[config.mk]
export PLATFORM = asap7
export DESIGN_NAME = lineattr_sched
export DESIGN_NICKNAME = d
export VERILOG_FILES = /design/src/rtl/lineattr_sched_pkg.sv /design/src/rtl/lineattr_sched.sv
export SDC_FILE = /design/constraint.sdc
export NUM_CORES = 1
export LEC_CHECK = 0
export BUFFER_PORTS_ARGS = -buffer_cell BUFx2_ASAP7_75t_R
export CAP_MARGIN = 20
export CORE_UTILIZATION = 49
export CORNER = BC
export DETAILED_ROUTE_END_ITERATION = 6
export PLACE_DENSITY = 0.92
export SLEW_MARGIN = 20
export SYNTH_ARGS = -nofsm -noshare
export SYNTH_HDL_FRONTEND = slang
export SYNTH_SLANG_ARGS = --single-unit
[constraint.sdc]
# times in ps, capacitances in fF
create_clock -name clk -period 206 [get_ports clk]
set_input_delay 20.6 -clock clk [delete_from_list [all_inputs] [get_ports clk]]
set_output_delay 20.6 -clock clk [all_outputs]
set_load 5 [all_outputs]
[src/rtl/lineattr_sched_pkg.sv]
// -----------------------------------------------------------------------------
// lineattr_sched_pkg
//   Shared definitions for the line attribute ping-pong scheduler:
//   scheduler state encoding, line width and a small helper that recognises
//   the final entry of a clear sweep.
// -----------------------------------------------------------------------------
package lineattr_sched_pkg;

    // Number of attribute entries in one scanline buffer.
    localparam int LINE_W = 256;

    typedef enum logic {
        ST_CLEAR = 1'b0,
        ST_RUN   = 1'b1
    } state_t;

    // True when the clear counter points at the last buffer entry, i.e. the
    // write issued this cycle completes the sweep.
    function automatic logic is_last_clear(input logic [7:0] cnt);
        return cnt == 8'(LINE_W - 1);
    endfunction

endpackage

[src/rtl/lineattr_sched.sv]
// -----------------------------------------------------------------------------
// lineattr_sched
//   Ping-pong scheduler for two 256x2 line attribute buffers. The display
//   reads the front buffer while the background and sprite renderers fill the
//   back buffer. Each line_start swaps the buffers and auto-clears the new
//   back buffer before any renderer write is accepted.
//
// Parameters
//   CLEAR_VAL   attribute written to every entry during a clear sweep
//
// Ports
//   clk, reset_n         clock, asynchronous active-low reset
//   line_start           scanline start pulse: swap buffers, restart clear
//   bg_req/idx/data      background write request
//   bg_ack               background request accepted this cycle (comb)
//   spr_req/idx/data     sprite write request (data 2'b00 = transparent)
//   spr_ack              sprite request accepted this cycle (comb)
//   clr_busy             clear sweep in progress, renderers stalled
//   disp_idx             display read index
//   disp_data            registered front-buffer attribute at disp_idx
//   front                buffer currently displayed
//   wb_idx/data          registered write index/data shared by both buffers
//   wb_wren0/1           registered per-buffer write enables
//   rb_idx               read index to both buffers (= disp_idx)
//   rb_data0/1           asynchronous read data from buffer 0/1
// -----------------------------------------------------------------------------
module lineattr_sched
    import lineattr_sched_pkg::*;
#(
    parameter logic [1:0] CLEAR_VAL = 2'b00
) (
    input  logic       clk,
    input  logic       reset_n,
    input  logic       line_start,
    input  logic       bg_req,
    input  logic [7:0] bg_idx,
    input  logic [1:0] bg_data,
    output logic       bg_ack,
    input  logic       spr_req,
    input  logic [7:0] spr_idx,
    input  logic [1:0] spr_data,
    output logic       spr_ack,
    output logic       clr_busy,
    input  logic [7:0] disp_idx,
    output logic [1:0] disp_data,
    output logic       front,
    output logic [7:0] wb_idx,
    output logic [1:0] wb_data,
    output logic       wb_wren0,
    output logic       wb_wren1,
    output logic [7:0] rb_idx,
    input  logic [1:0] rb_data0,
    input  logic [1:0] rb_data1
);

    state_t     state_q,     state_d;
    logic [7:0] clr_cnt_q,   clr_cnt_d;
    logic       front_q,     front_d;
    logic [7:0] wb_idx_q,    wb_idx_d;
    logic [1:0] wb_data_q,   wb_data_d;
    logic       wb_wren0_q,  wb_wren0_d;
    logic       wb_wren1_q,  wb_wren1_d;
    logic [1:0] disp_data_q, disp_data_d;
    logic       wr_en;

    always_ff @(posedge clk or negedge reset_n) begin
        if (!reset_n) begin
            state_q     <= ST_CLEAR;
            clr_cnt_q   <= 8'd0;
            front_q     <= 1'b0;
            wb_idx_q    <= 8'd0;
            wb_data_q   <= 2'b00;
            wb_wren0_q  <= 1'b0;
            wb_wren1_q  <= 1'b0;
            disp_data_q <= 2'b00;
        end else begin
            state_q     <= state_d;
            clr_cnt_q   <= clr_cnt_d;
            front_q     <= front_d;
            wb_idx_q    <= wb_idx_d;
            wb_data_q   <= wb_data_d;
            wb_wren0_q  <= wb_wren0_d;
            wb_wren1_q  <= wb_wren1_d;
            disp_data_q <= disp_data_d;
        end
    end

    always_comb begin
        state_d   = state_q;
        clr_cnt_d = clr_cnt_q;
        front_d   = front_q;
        wb_idx_d  = wb_idx_q;
        wb_data_d = wb_data_q;
        wr_en     = 1'b0;
        bg_ack    = 1'b0;
        spr_ack   = 1'b0;

        case (state_q)
            ST_CLEAR: begin
                // One clear write per cycle; renderers stay un-acked.
                wr_en     = 1'b1;
                wb_idx_d  = clr_cnt_q;
                wb_data_d = CLEAR_VAL;
                clr_cnt_d = clr_cnt_q + 8'd1;
                if (is_last_clear(clr_cnt_q)) begin
                    state_d = ST_RUN;
                end
            end
            ST_RUN: begin
                // Background has fixed priority; a losing sprite simply holds
                // its request until it is granted.
                if (bg_req) begin
                    bg_ack    = 1'b1;
                    wr_en     = 1'b1;
                    wb_idx_d  = bg_idx;
                    wb_data_d = bg_data;
                end else if (spr_req) begin
                    spr_ack = 1'b1;
                    // Transparent sprite pixels are consumed without a write.
                    if (spr_data != 2'b00) begin
                        wr_en     = 1'b1;
                        wb_idx_d  = spr_idx;
                        wb_data_d = spr_data;
                    end
                end
            end
            default: begin
                state_d = ST_CLEAR;
            end
        endcase

        // line_start overrides everything: swap and (re)start a full clear.
        // Any write decided above still targets the pre-swap back buffer.
        if (line_start) begin
            front_d   = ~front_q;
            clr_cnt_d = 8'd0;
            state_d   = ST_CLEAR;
        end

        // The back buffer is ~front at grant time, so the enables are
        // mutually exclusive by construction.
        wb_wren0_d = wr_en &  front_q;
        wb_wren1_d = wr_en & ~front_q;

        // Select with the post-edge front so a swap and the read that
        // follows it take effect on the same edge.
        disp_data_d = front_d ? rb_data1 : rb_data0;
    end

    assign clr_busy  = (state_q == ST_CLEAR);
    assign front     = front_q;
    assign wb_idx    = wb_idx_q;
    assign wb_data   = wb_data_q;
    assign wb_wren0  = wb_wren0_q;
    assign wb_wren1  = wb_wren1_q;
    assign disp_data = disp_data_q;
    assign rb_idx    = disp_idx;

endmodule

==> results.toml, run 1 <==
[timing]
finalSetupViolCount = 0
hold_ws_ps = 1.04
rsz0062_at_grt = "no"
fin_tns_setup_ps = 0
finalHoldViolCount = 0
max_freq_mhz = 5430
setup_slack_ps = 21.8
post-route-min-period_ps = 184
slew_headroom_pct = 77.0
maxSlewViolCount = 0
min_period_over_period_pct = 89.4
clock_skew_ps = 5.32
worst_slew_pin_slew_ps = 73.6

[logic_synthesis]
synthSimpleGateAreaFrac_pct = 22.0
yosys-top-cells-area = "DFFASRHQNx1, AND2x2, AO21x1"
yosysTopAreaCellShare_pct = 46.8
synth_compound_area_share_pct = 18.1
syn_inst = 143
synth_comb_area_leader = "simple AND/OR/NAND/NOR gates"
synthesis.area_um2 = 19.4
yosysUniqueCellTypes = 22
synthXorXnorAreaFrac_pct = 2.48
synth_seq_area_share_pct = 46.8
synth.avg_cell_area_um2 = 0.136
ys_ff_latch = 24
yosys.area.top_type = "DFFASRHQNx1"
synthAdderAreaFrac_pct = 0
ys_warn_count = 1

[critical_path]
end_kind = "output pin"
cp_max_fo = 11
slowest_delay_ps = 50
worstPathArrival_ps = 164
slowest_stage = "DFFASRHQNx1"
required_ps = 185
start_kind = "flop"
path_cells = "INVx1 -> AND3x1 -> BUFx2"
crit_type = "flop to output pin"
crit_family = "buffers and inverters"
cp.buffers_inverters = 2

[global_routing]
grt_overflow = 0
grt_max_degree = 25
grt_pass1_wl_um = 581
grt_pass1_vias = 1375
grtUsageTotal_pct = 6.66

[drt]
drt.antenna.violating_nets = 0
post_drt_wl_per_cell_um = 1.37
dr.pass1.iters = 3
first_iter_violations = 62
viasPerCell = 5.58
drc = 0
m3_length_um = 168
routed_wl_um = 348
wl_m2_um = 96
wl_m4_um = 39
dr_total_vias = 1417

[clock_network]
cts_hold_buf = 4
clk_pin_slew_ps = 32
clock_path_buffers = 2
cts_resized = 0
numCtsBuffers = 3
cts_setup_buffers = 0
cts_tree = "built"
clockRootBuffer = "BUFx2"
worstSkewPairLatency_ps = 37
numClockSinks = 24
cts.htree.levels = 1

[placement]
io_buffer_count = 46
gp_congestion = 0.474
placedInstanceArea_um2 = 24.0
dp.cells = 245
hpwl_um = 282
dp_slack_ps = 35.9

[layout]
utilization_pct = 63.7
drive_above_1_share_pct = 46.2
diodes = 0
area_growth_pct = 27.5
fin_area_um2 = 24.8
layoutNonFillerInstCount = 254
n_fill_cell = 224
nets = 246

[pwr]
fin_total_pwr_mw = 0.397
ir_drop_uv = 6210
p_leak_nw = 12.3
power.density_mw_per_mm2 = 16000

[floorplan]
core_area_um2 = 38.9
pin_count = 63
die_area_um2 = 68.8
start_util_pct = 50.0
die_h_um = 8.30
row_count = 23
die_w_um = 8.30

[run]
max-cap-violations = 0

[hold_path]
hp-class = "primary input to async pin"

[run_status]
outcome = "complete, no violations"
## placed cells by master, fill, tap and decap left out
master,instances
OR2x2,3
BUFx8,1
OR3x1,2
INVx1,19
XOR2x2,3
AOI21x1,1
OR5x1,2
BUFx2,54
OR3x2,1
AO21x1,16
OR4x1,1
TIEHIx1,24
AND3x1,8
OA211x2,9
AO21x2,6
DFFASRHQNx1,24
NAND2x1,12
NOR3x1,1
OAI21x1,2
AND2x2,17
OA21x2,1
BUFx3,1
## path summary, 6_finish.rpt
check	startpoint	end	slack, ps	depth (start not counted)
setup reg to reg	clr_cnt_q[3]$_DFFE_PN0P_	clr_cnt_q[6]$_DFFE_PN0P_	32	4
max in group asynchronous	reset_n	clr_cnt_q[1]$_DFFE_PN0P_	185	2
hold reg to reg	wb_data[0]$_DFFE_PN0P_	wb_data[0]$_DFFE_PN0P_	48	2
hold / removal	reset_n	wb_idx[6]$_DFFE_PN0P_	1	2
setup / recovery	state_q$_DFF_PN0_	spr_ack	22	3
min in group clk	rb_data1[0]	disp_data[0]$_DFF_PN0_	4	3
## Yosys cell counts, drive strengths merged
cell	instances
OR3	3
DFFASRHQN	24
XOR2	3
NAND2	12
OR5	2
AOI21	1
AO21	22
INV	19
OAI21	2
NOR3	1
AND2	17
AND3	8
OA211	9
OR2	3
BUF	14
OR4	1
OA21	1
TIEHI	1
## power breakdown
| group | switching, mW | internal, mW | total, mW |
|---|---|---|---|
| clock network | 0.0517 | 0.0417 | 0.0934 |
| logic | 0.0784 | 0.0659 | 0.144 |
| registers | 0.0106 | 0.148 | 0.159 |
| total | 0.141 | 0.256 | 0.397 |
## registers in the layout, summed over array words and instances, names as in the netlist
register and count:
clr_cnt_q 8, disp_data 2, front 1, state_q 1
wb_data 2, wb_idx 8, wb_wren0 1, wb_wren1 1
## metal layers
metal	GRT usage, %	vias to the layer above	part of all wire (%)
M1	-	564	-
M3	13.5	100	48
M2	12.5	701	28
M4	1.95	50	11
M7	0	-	0
M5	4.87	2	12
M6	0.192	0	0
## area by class of cell
type                       instances  area [um^2]  share of cell area (%)
sequential                        24         9.10                    36.7
multi-input combinational         85         8.27                    33.4
inverter                          19        0.831                    3.35
tap                               46         1.34                    5.41
clock buffer                       4        0.394                    1.59
timing repair buffer              52         3.81                    15.4
tie                               24         1.05                    4.24
## worst reg2reg max path, stage delays in order, from the launching register on
cell and delay (ps):
DFFASRHQNx1 60, OR3x1 28, OR4x1 35, XOR2x2 28
AND2x2 14
## logic make-up after synthesis
logic type | count (synthesis)
AO/OA/AOI/OAI | 35
buffers and inverters | 33
AND/OR/NAND/NOR | 47
other | 1
XOR/XNOR | 3
flip-flops | 24
(Power assumes the default switching activity.)
==> run 2: changes to the inputs <==
--- a/config.mk
+++ b/config.mk
@@ -7,10 +7,11 @@
 export LEC_CHECK = 0
 export BUFFER_PORTS_ARGS = -buffer_cell BUFx2_ASAP7_75t_R
 export CAP_MARGIN = 20
+export CORE_MARGIN = 1
 export CORE_UTILIZATION = 49
 export CORNER = BC
 export DETAILED_ROUTE_END_ITERATION = 6
-export PLACE_DENSITY = 0.92
+export PLACE_DENSITY = 0.88
 export SLEW_MARGIN = 20
 export SYNTH_ARGS = -nofsm -noshare
 export SYNTH_HDL_FRONTEND = slang
==> run 2 against run 1 <==
Net effect:
- via count increased by 2.6%
- flip-flop and latch count did not move
- die area unchanged
- count of clock-buffer cells in the layout shrank 1
- maximum frequency up 2.5%
- wire length up 2.9%
- global-route usage up 0.28 points
==> results.toml, run 2 (same netlist as run 1, synthesis figures left out) <==
[run_status]
outcome = "complete, no violations"

[placement]
gp_congestion = 0.475
dp.cells = 246
hpwl_um = 294
io_buffer_count = 46
dp_slack_ps = 39.3
placedInstanceArea_um2 = 24.1

[layout]
drive_above_1_share_pct = 45.9
utilization_pct = 63.3
layoutNonFillerInstCount = 253
diodes = 0
area_growth_pct = 26.7
nets = 246
n_fill_cell = 224
mostFrequentLayoutCell = "BUFx2"
final_cell_mix = "BUFx2, DFFASRHQNx1, TIEHIx1"
fin_area_um2 = 24.6

[pwr]
power_frac_clock_pct = 18.4
ir_drop_uv = 5670
p_leak_nw = 12.3
fin_total_pwr_mw = 0.373
p_switching_mw = 0.139
p_seq_share_pct = 42.7
intPower_mw = 0.234
swShare_pct = 37.2
power.density_mw_per_mm2 = 15100
p_comb_share_pct = 38.9

[timing]
fin_tns_setup_ps = 0
finalHoldViolCount = 0
post-route-min-period_ps = 180
slew_headroom_pct = 76.6
setup_slack_ps = 26.3
hold_ws_ps = 2.32
max_freq_mhz = 5560
rsz0062_at_grt = "no"
finalSetupViolCount = 0
min_period_over_period_pct = 87.2
clock_skew_ps = 2.74
worst_slew_pin_slew_ps = 74.9
maxSlewViolCount = 0

[critical_path]
cp_max_fo = 11
slowest_stage = "DFFASRHQNx1"
r2r-end = "clr_cnt_q[6]$_DFFE_PN0P_"
slowest_delay_ps = 50
start_kind = "flop"
path_cells = "INVx1 -> AND3x1 -> BUFx2"
r2r_cells = 4
rr_startpoint = "clr_cnt_q[0]$_DFFE_PN0P_"
worstPathArrival_ps = 159
required_ps = 185
rrSetupSlack_ps = 35
crit_type = "flop to output pin"
end_kind = "output pin"

[drt]
dr_total_vias = 1454
first_iter_violations = 51
drt.antenna.violating_nets = 0
post_drt_wl_per_cell_um = 1.42
dr.pass1.iters = 3
routed_wl_um = 358
drc = 0
viasPerCell = 5.75

[floorplan]
pin_count = 63
row_count = 23
start_util_pct = 50.0
core_area_um2 = 38.9
die_area_um2 = 68.8
die_w_um = 8.30
die_h_um = 8.30

[clock_network]
numCtsBuffers = 3
cts.htree.levels = 1
numClockSinks = 24
cts_tree = "built"
clockRootBuffer = "BUFx2"
clk_pin_slew_ps = 27
worstSkewPairLatency_ps = 35
clock_path_buffers = 2
cts_resized = 0

[hold_path]
hp-class = "primary input to async pin"

[global_routing]
grtUsageTotal_pct = 6.94
grt_pass1_wl_um = 613
grt_max_degree = 25
grt_overflow = 0
grt_pass1_vias = 1475

[run]
max-cap-violations = 0
==> run 2: changes by cell type in the layout (fill, tap and decap cells not counted) <==
cell   before  now
BUFx2      54   53
BUFx3       1    2
BUFx8       1    0
==> run 2: worst max-delay path, delay by kind of cell (launching register included) <==
kind,cells,cell delay [ps]
buffers and inverters,2,50
DFF,1,50
and+or+nand+nor,1,23
==> run 2: layout make-up <==
| class | count | area, um^2 | share of cell area [%] |
|---|---|---|---|
| Clock buffer | 3 | 0.219 | 0.888 |
| Multi-Input combinational cell | 85 | 8.27 | 33.6 |
| Inverter | 19 | 0.831 | 3.37 |
| Tap cell | 46 | 1.34 | 5.45 |
| Sequential cell | 24 | 9.10 | 36.9 |
| Timing Repair Buffer | 52 | 3.82 | 15.5 |
| Tie cell | 24 | 1.05 | 4.26 |
==> run 2: repair_timing <==
item	CTS	global route
hold endpoints to repair	27	0
hold buffers	4	0
setup buffers	0	0
==> run 2: worst max-delay path by stage <==
| stage | from | end | slack [ps] | cells after the start |
|---|---|---|---|---|
| floorplan | state_q$_DFF_PN0_ | clr_cnt_q[6]$_DFFE_PN0P_ | 23 | 5 |
| global placement | state_q$_DFF_PN0_ | clr_cnt_q[6]$_DFFE_PN0P_ | 42 | 4 |
| detailed placement | state_q$_DFF_PN0_ | clr_cnt_q[6]$_DFFE_PN0P_ | 39 | 4 |
| CTS | state_q$_DFF_PN0_ | spr_ack | 25 | 3 |
| global route | state_q$_DFF_PN0_ | spr_ack | 18 | 3 |
| finish | state_q$_DFF_PN0_ | spr_ack | 26 | 3 |
==> run 2: power by group through the flow <==
stage / Sequential [mW] / Clock [mW] / Combinational (mW)
after floorplan: 0.162 / 0 / 0.109
after global routing: 0.160 / 0.0749 / 0.152
after detailed placement: 0.163 / 0 / 0.144
after CTS: 0.159 / 0.0703 / 0.146
after global placement: 0.163 / 0 / 0.142
final: 0.159 / 0.0687 / 0.145
==> run 2: metal layers <==
| metal | wire length (um) | up-vias | GRT usage (%) | part of all wire (%) |
|---|---|---|---|---|
| M1 | - | 563 | - | - |
| M2 | 108 | 734 | 13.4 | 30 |
| M3 | 174 | 99 | 14.2 | 49 |
| M4 | 31 | 58 | 1.34 | 8.7 |
| M5 | 45 | 0 | 5.38 | 13 |
| M6 | 0 | 0 | 0 | 0 |
| M7 | 0 | - | 0 | 0 |
==> run 3: changes to the inputs <==
--- a/config.mk
+++ b/config.mk
@@ -7,6 +7,7 @@
 export LEC_CHECK = 0
 export BUFFER_PORTS_ARGS = -buffer_cell BUFx2_ASAP7_75t_R
 export CAP_MARGIN = 20
+export CORE_ASPECT_RATIO = 2
 export CORE_MARGIN = 1
 export CORE_UTILIZATION = 49
 export CORNER = BC
==> run 3 against run 2 <==
Net effect:
- cell area grew 2.4%
- die area grew 2.2%
- critical path type unchanged
- largest power group unchanged
- first-iteration DRC count shrank 71%
==> results.toml, run 3 (same netlist as run 1, synthesis figures left out) <==
[run_status]
outcome = "complete, no violations"

[placement]
io_buffer_count = 46
gp_congestion = 0.484
hpwl_um = 299
dp.cells = 263

[drt]
m3_length_um = 192
dr_total_vias = 1469
first_iter_violations = 15
drt.antenna.violating_nets = 0
wl_m2_um = 105
wl_m4_um = 38
routed_wl_um = 367
top_layer = "M5"
post_drt_wl_per_cell_um = 1.35
viasPerCell = 5.40
drc = 0
dr.pass1.iters = 2

[floorplan]
pin_count = 63
die_w_um = 6.45
core_area_um2 = 37.8
start_util_pct = 51.4
die_area_um2 = 70.4
die_h_um = 10.9
row_count = 32

[clock_network]
cts_tree = "built"
clk_pin_slew_ps = 31
worstSkewPairLatency_ps = 37
cts.htree.levels = 1
clock_path_buffers = 2
cts_setup_buffers = 0
cts_resized = 0
numClockSinks = 24
clockRootBuffer = "BUFx2"
cts_hold_buf = 5
numCtsBuffers = 3

[layout]
utilization_pct = 66.7
area_growth_pct = 29.7
nets = 246
mostFrequentLayoutCell = "BUFx2"
drive_above_1_share_pct = 46.2
layoutNonFillerInstCount = 272
diodes = 0
final_cell_mix = "BUFx2, DFFASRHQNx1, TIEHIx1"

[global_routing]
grt_pass1_wl_um = 628
grt_pass1_vias = 1485
grt_max_degree = 25
grtUsageTotal_pct = 6.76
grt_overflow = 0

[run]
max-cap-violations = 0

[timing]
maxSlewViolCount = 0
min_period_over_period_pct = 88.1
max_freq_mhz = 5510
worst_slew_pin_slew_ps = 74.0
post-route-min-period_ps = 182
rsz0062_at_grt = "no"
finalHoldViolCount = 0
finalSetupViolCount = 0
fin_tns_setup_ps = 0
slew_headroom_pct = 76.9
clock_skew_ps = 2.80

[pwr]
fin_total_pwr_mw = 0.384
ir_drop_uv = 8050
power.density_mw_per_mm2 = 15200
p_leak_nw = 12.2

[critical_path]
start_kind = "flop"
required_ps = 185
end_kind = "output pin"
worstPathArrival_ps = 161
cp_max_fo = 11
crit_type = "flop to output pin"
rrSetupSlack_ps = 30

[hold_path]
hp-class = "primary input to async pin"
[run 3: cell types whose count changed in the layout (fill, tap and decap cells not counted)]
cell	delta
INVx3	+1
BUFx3	-1
BUFx2	+1
[run 3: layout make-up]
class | instances | area, um^2
Clock buffer | 3 | 0.219
Clock inverter | 1 | 0.0729
Fill cell | 222 | 12.6
Inverter | 19 | 0.831
Multi-Input combinational cell | 85 | 8.27
Sequential cell | 24 | 9.10
Tap cell | 64 | 1.87
Tie cell | 24 | 1.05
Timing Repair Buffer | 52 | 3.81
[run 3: critical path, cell delays in order (launching register included)]
cell and delay [ps]:
DFFASRHQNx1 47, INVx1 30, AND3x1 24, BUFx2 19
[run 3: metal layers]
metal  GRT usage, %  vias to the layer above
M1                -                      564
M2             12.4                      760
M3             14.5                       93
M4             1.97                       52
M5             3.98                        0
M6                0                        0
M7                0                        -
[run 3: per-stage QoR]
stage / cell area (um^2) / hold slack [ps] / setup slack [ps]
2_1_floorplan: 20.4 / 3.70 / 22.7
3_3_place_gp: 24.6 / 30.7 / 37.8
3_5_place_dp: 24.6 / 31.0 / 35.6
4_1_cts: 25.2 / 1.40 / 24.8
5_1_grt: 25.2 / 0.478 / 18.7
6_report: 25.2 / 0.0408 / 24.4
[run 3: worst paths after layout]
path                                     startpoint                        to  cells past startpoint
setup reg to reg           clr_cnt_q[3]$_DFFE_PN0P_  clr_cnt_q[6]$_DFFE_PN0P_                      4
max in group asynchronous                   reset_n  clr_cnt_q[3]$_DFFE_PN0P_                      2
setup / recovery                  state_q$_DFF_PN0_                   spr_ack                      3
hold / removal                              reset_n    wb_data[0]$_DFFE_PN0P_                      2
hold reg to reg              wb_data[1]$_DFFE_PN0P_    wb_data[1]$_DFFE_PN0P_                      2
min in group clk                        rb_data1[1]    disp_data[1]$_DFF_PN0_                      3
[run 3: power breakdown]
part	switching, mW	internal (mW)	total (mW)
logic	0.0787	0.0659	0.145
registers	0.0106	0.148	0.159
clock network	0.0571	0.0229	0.0800
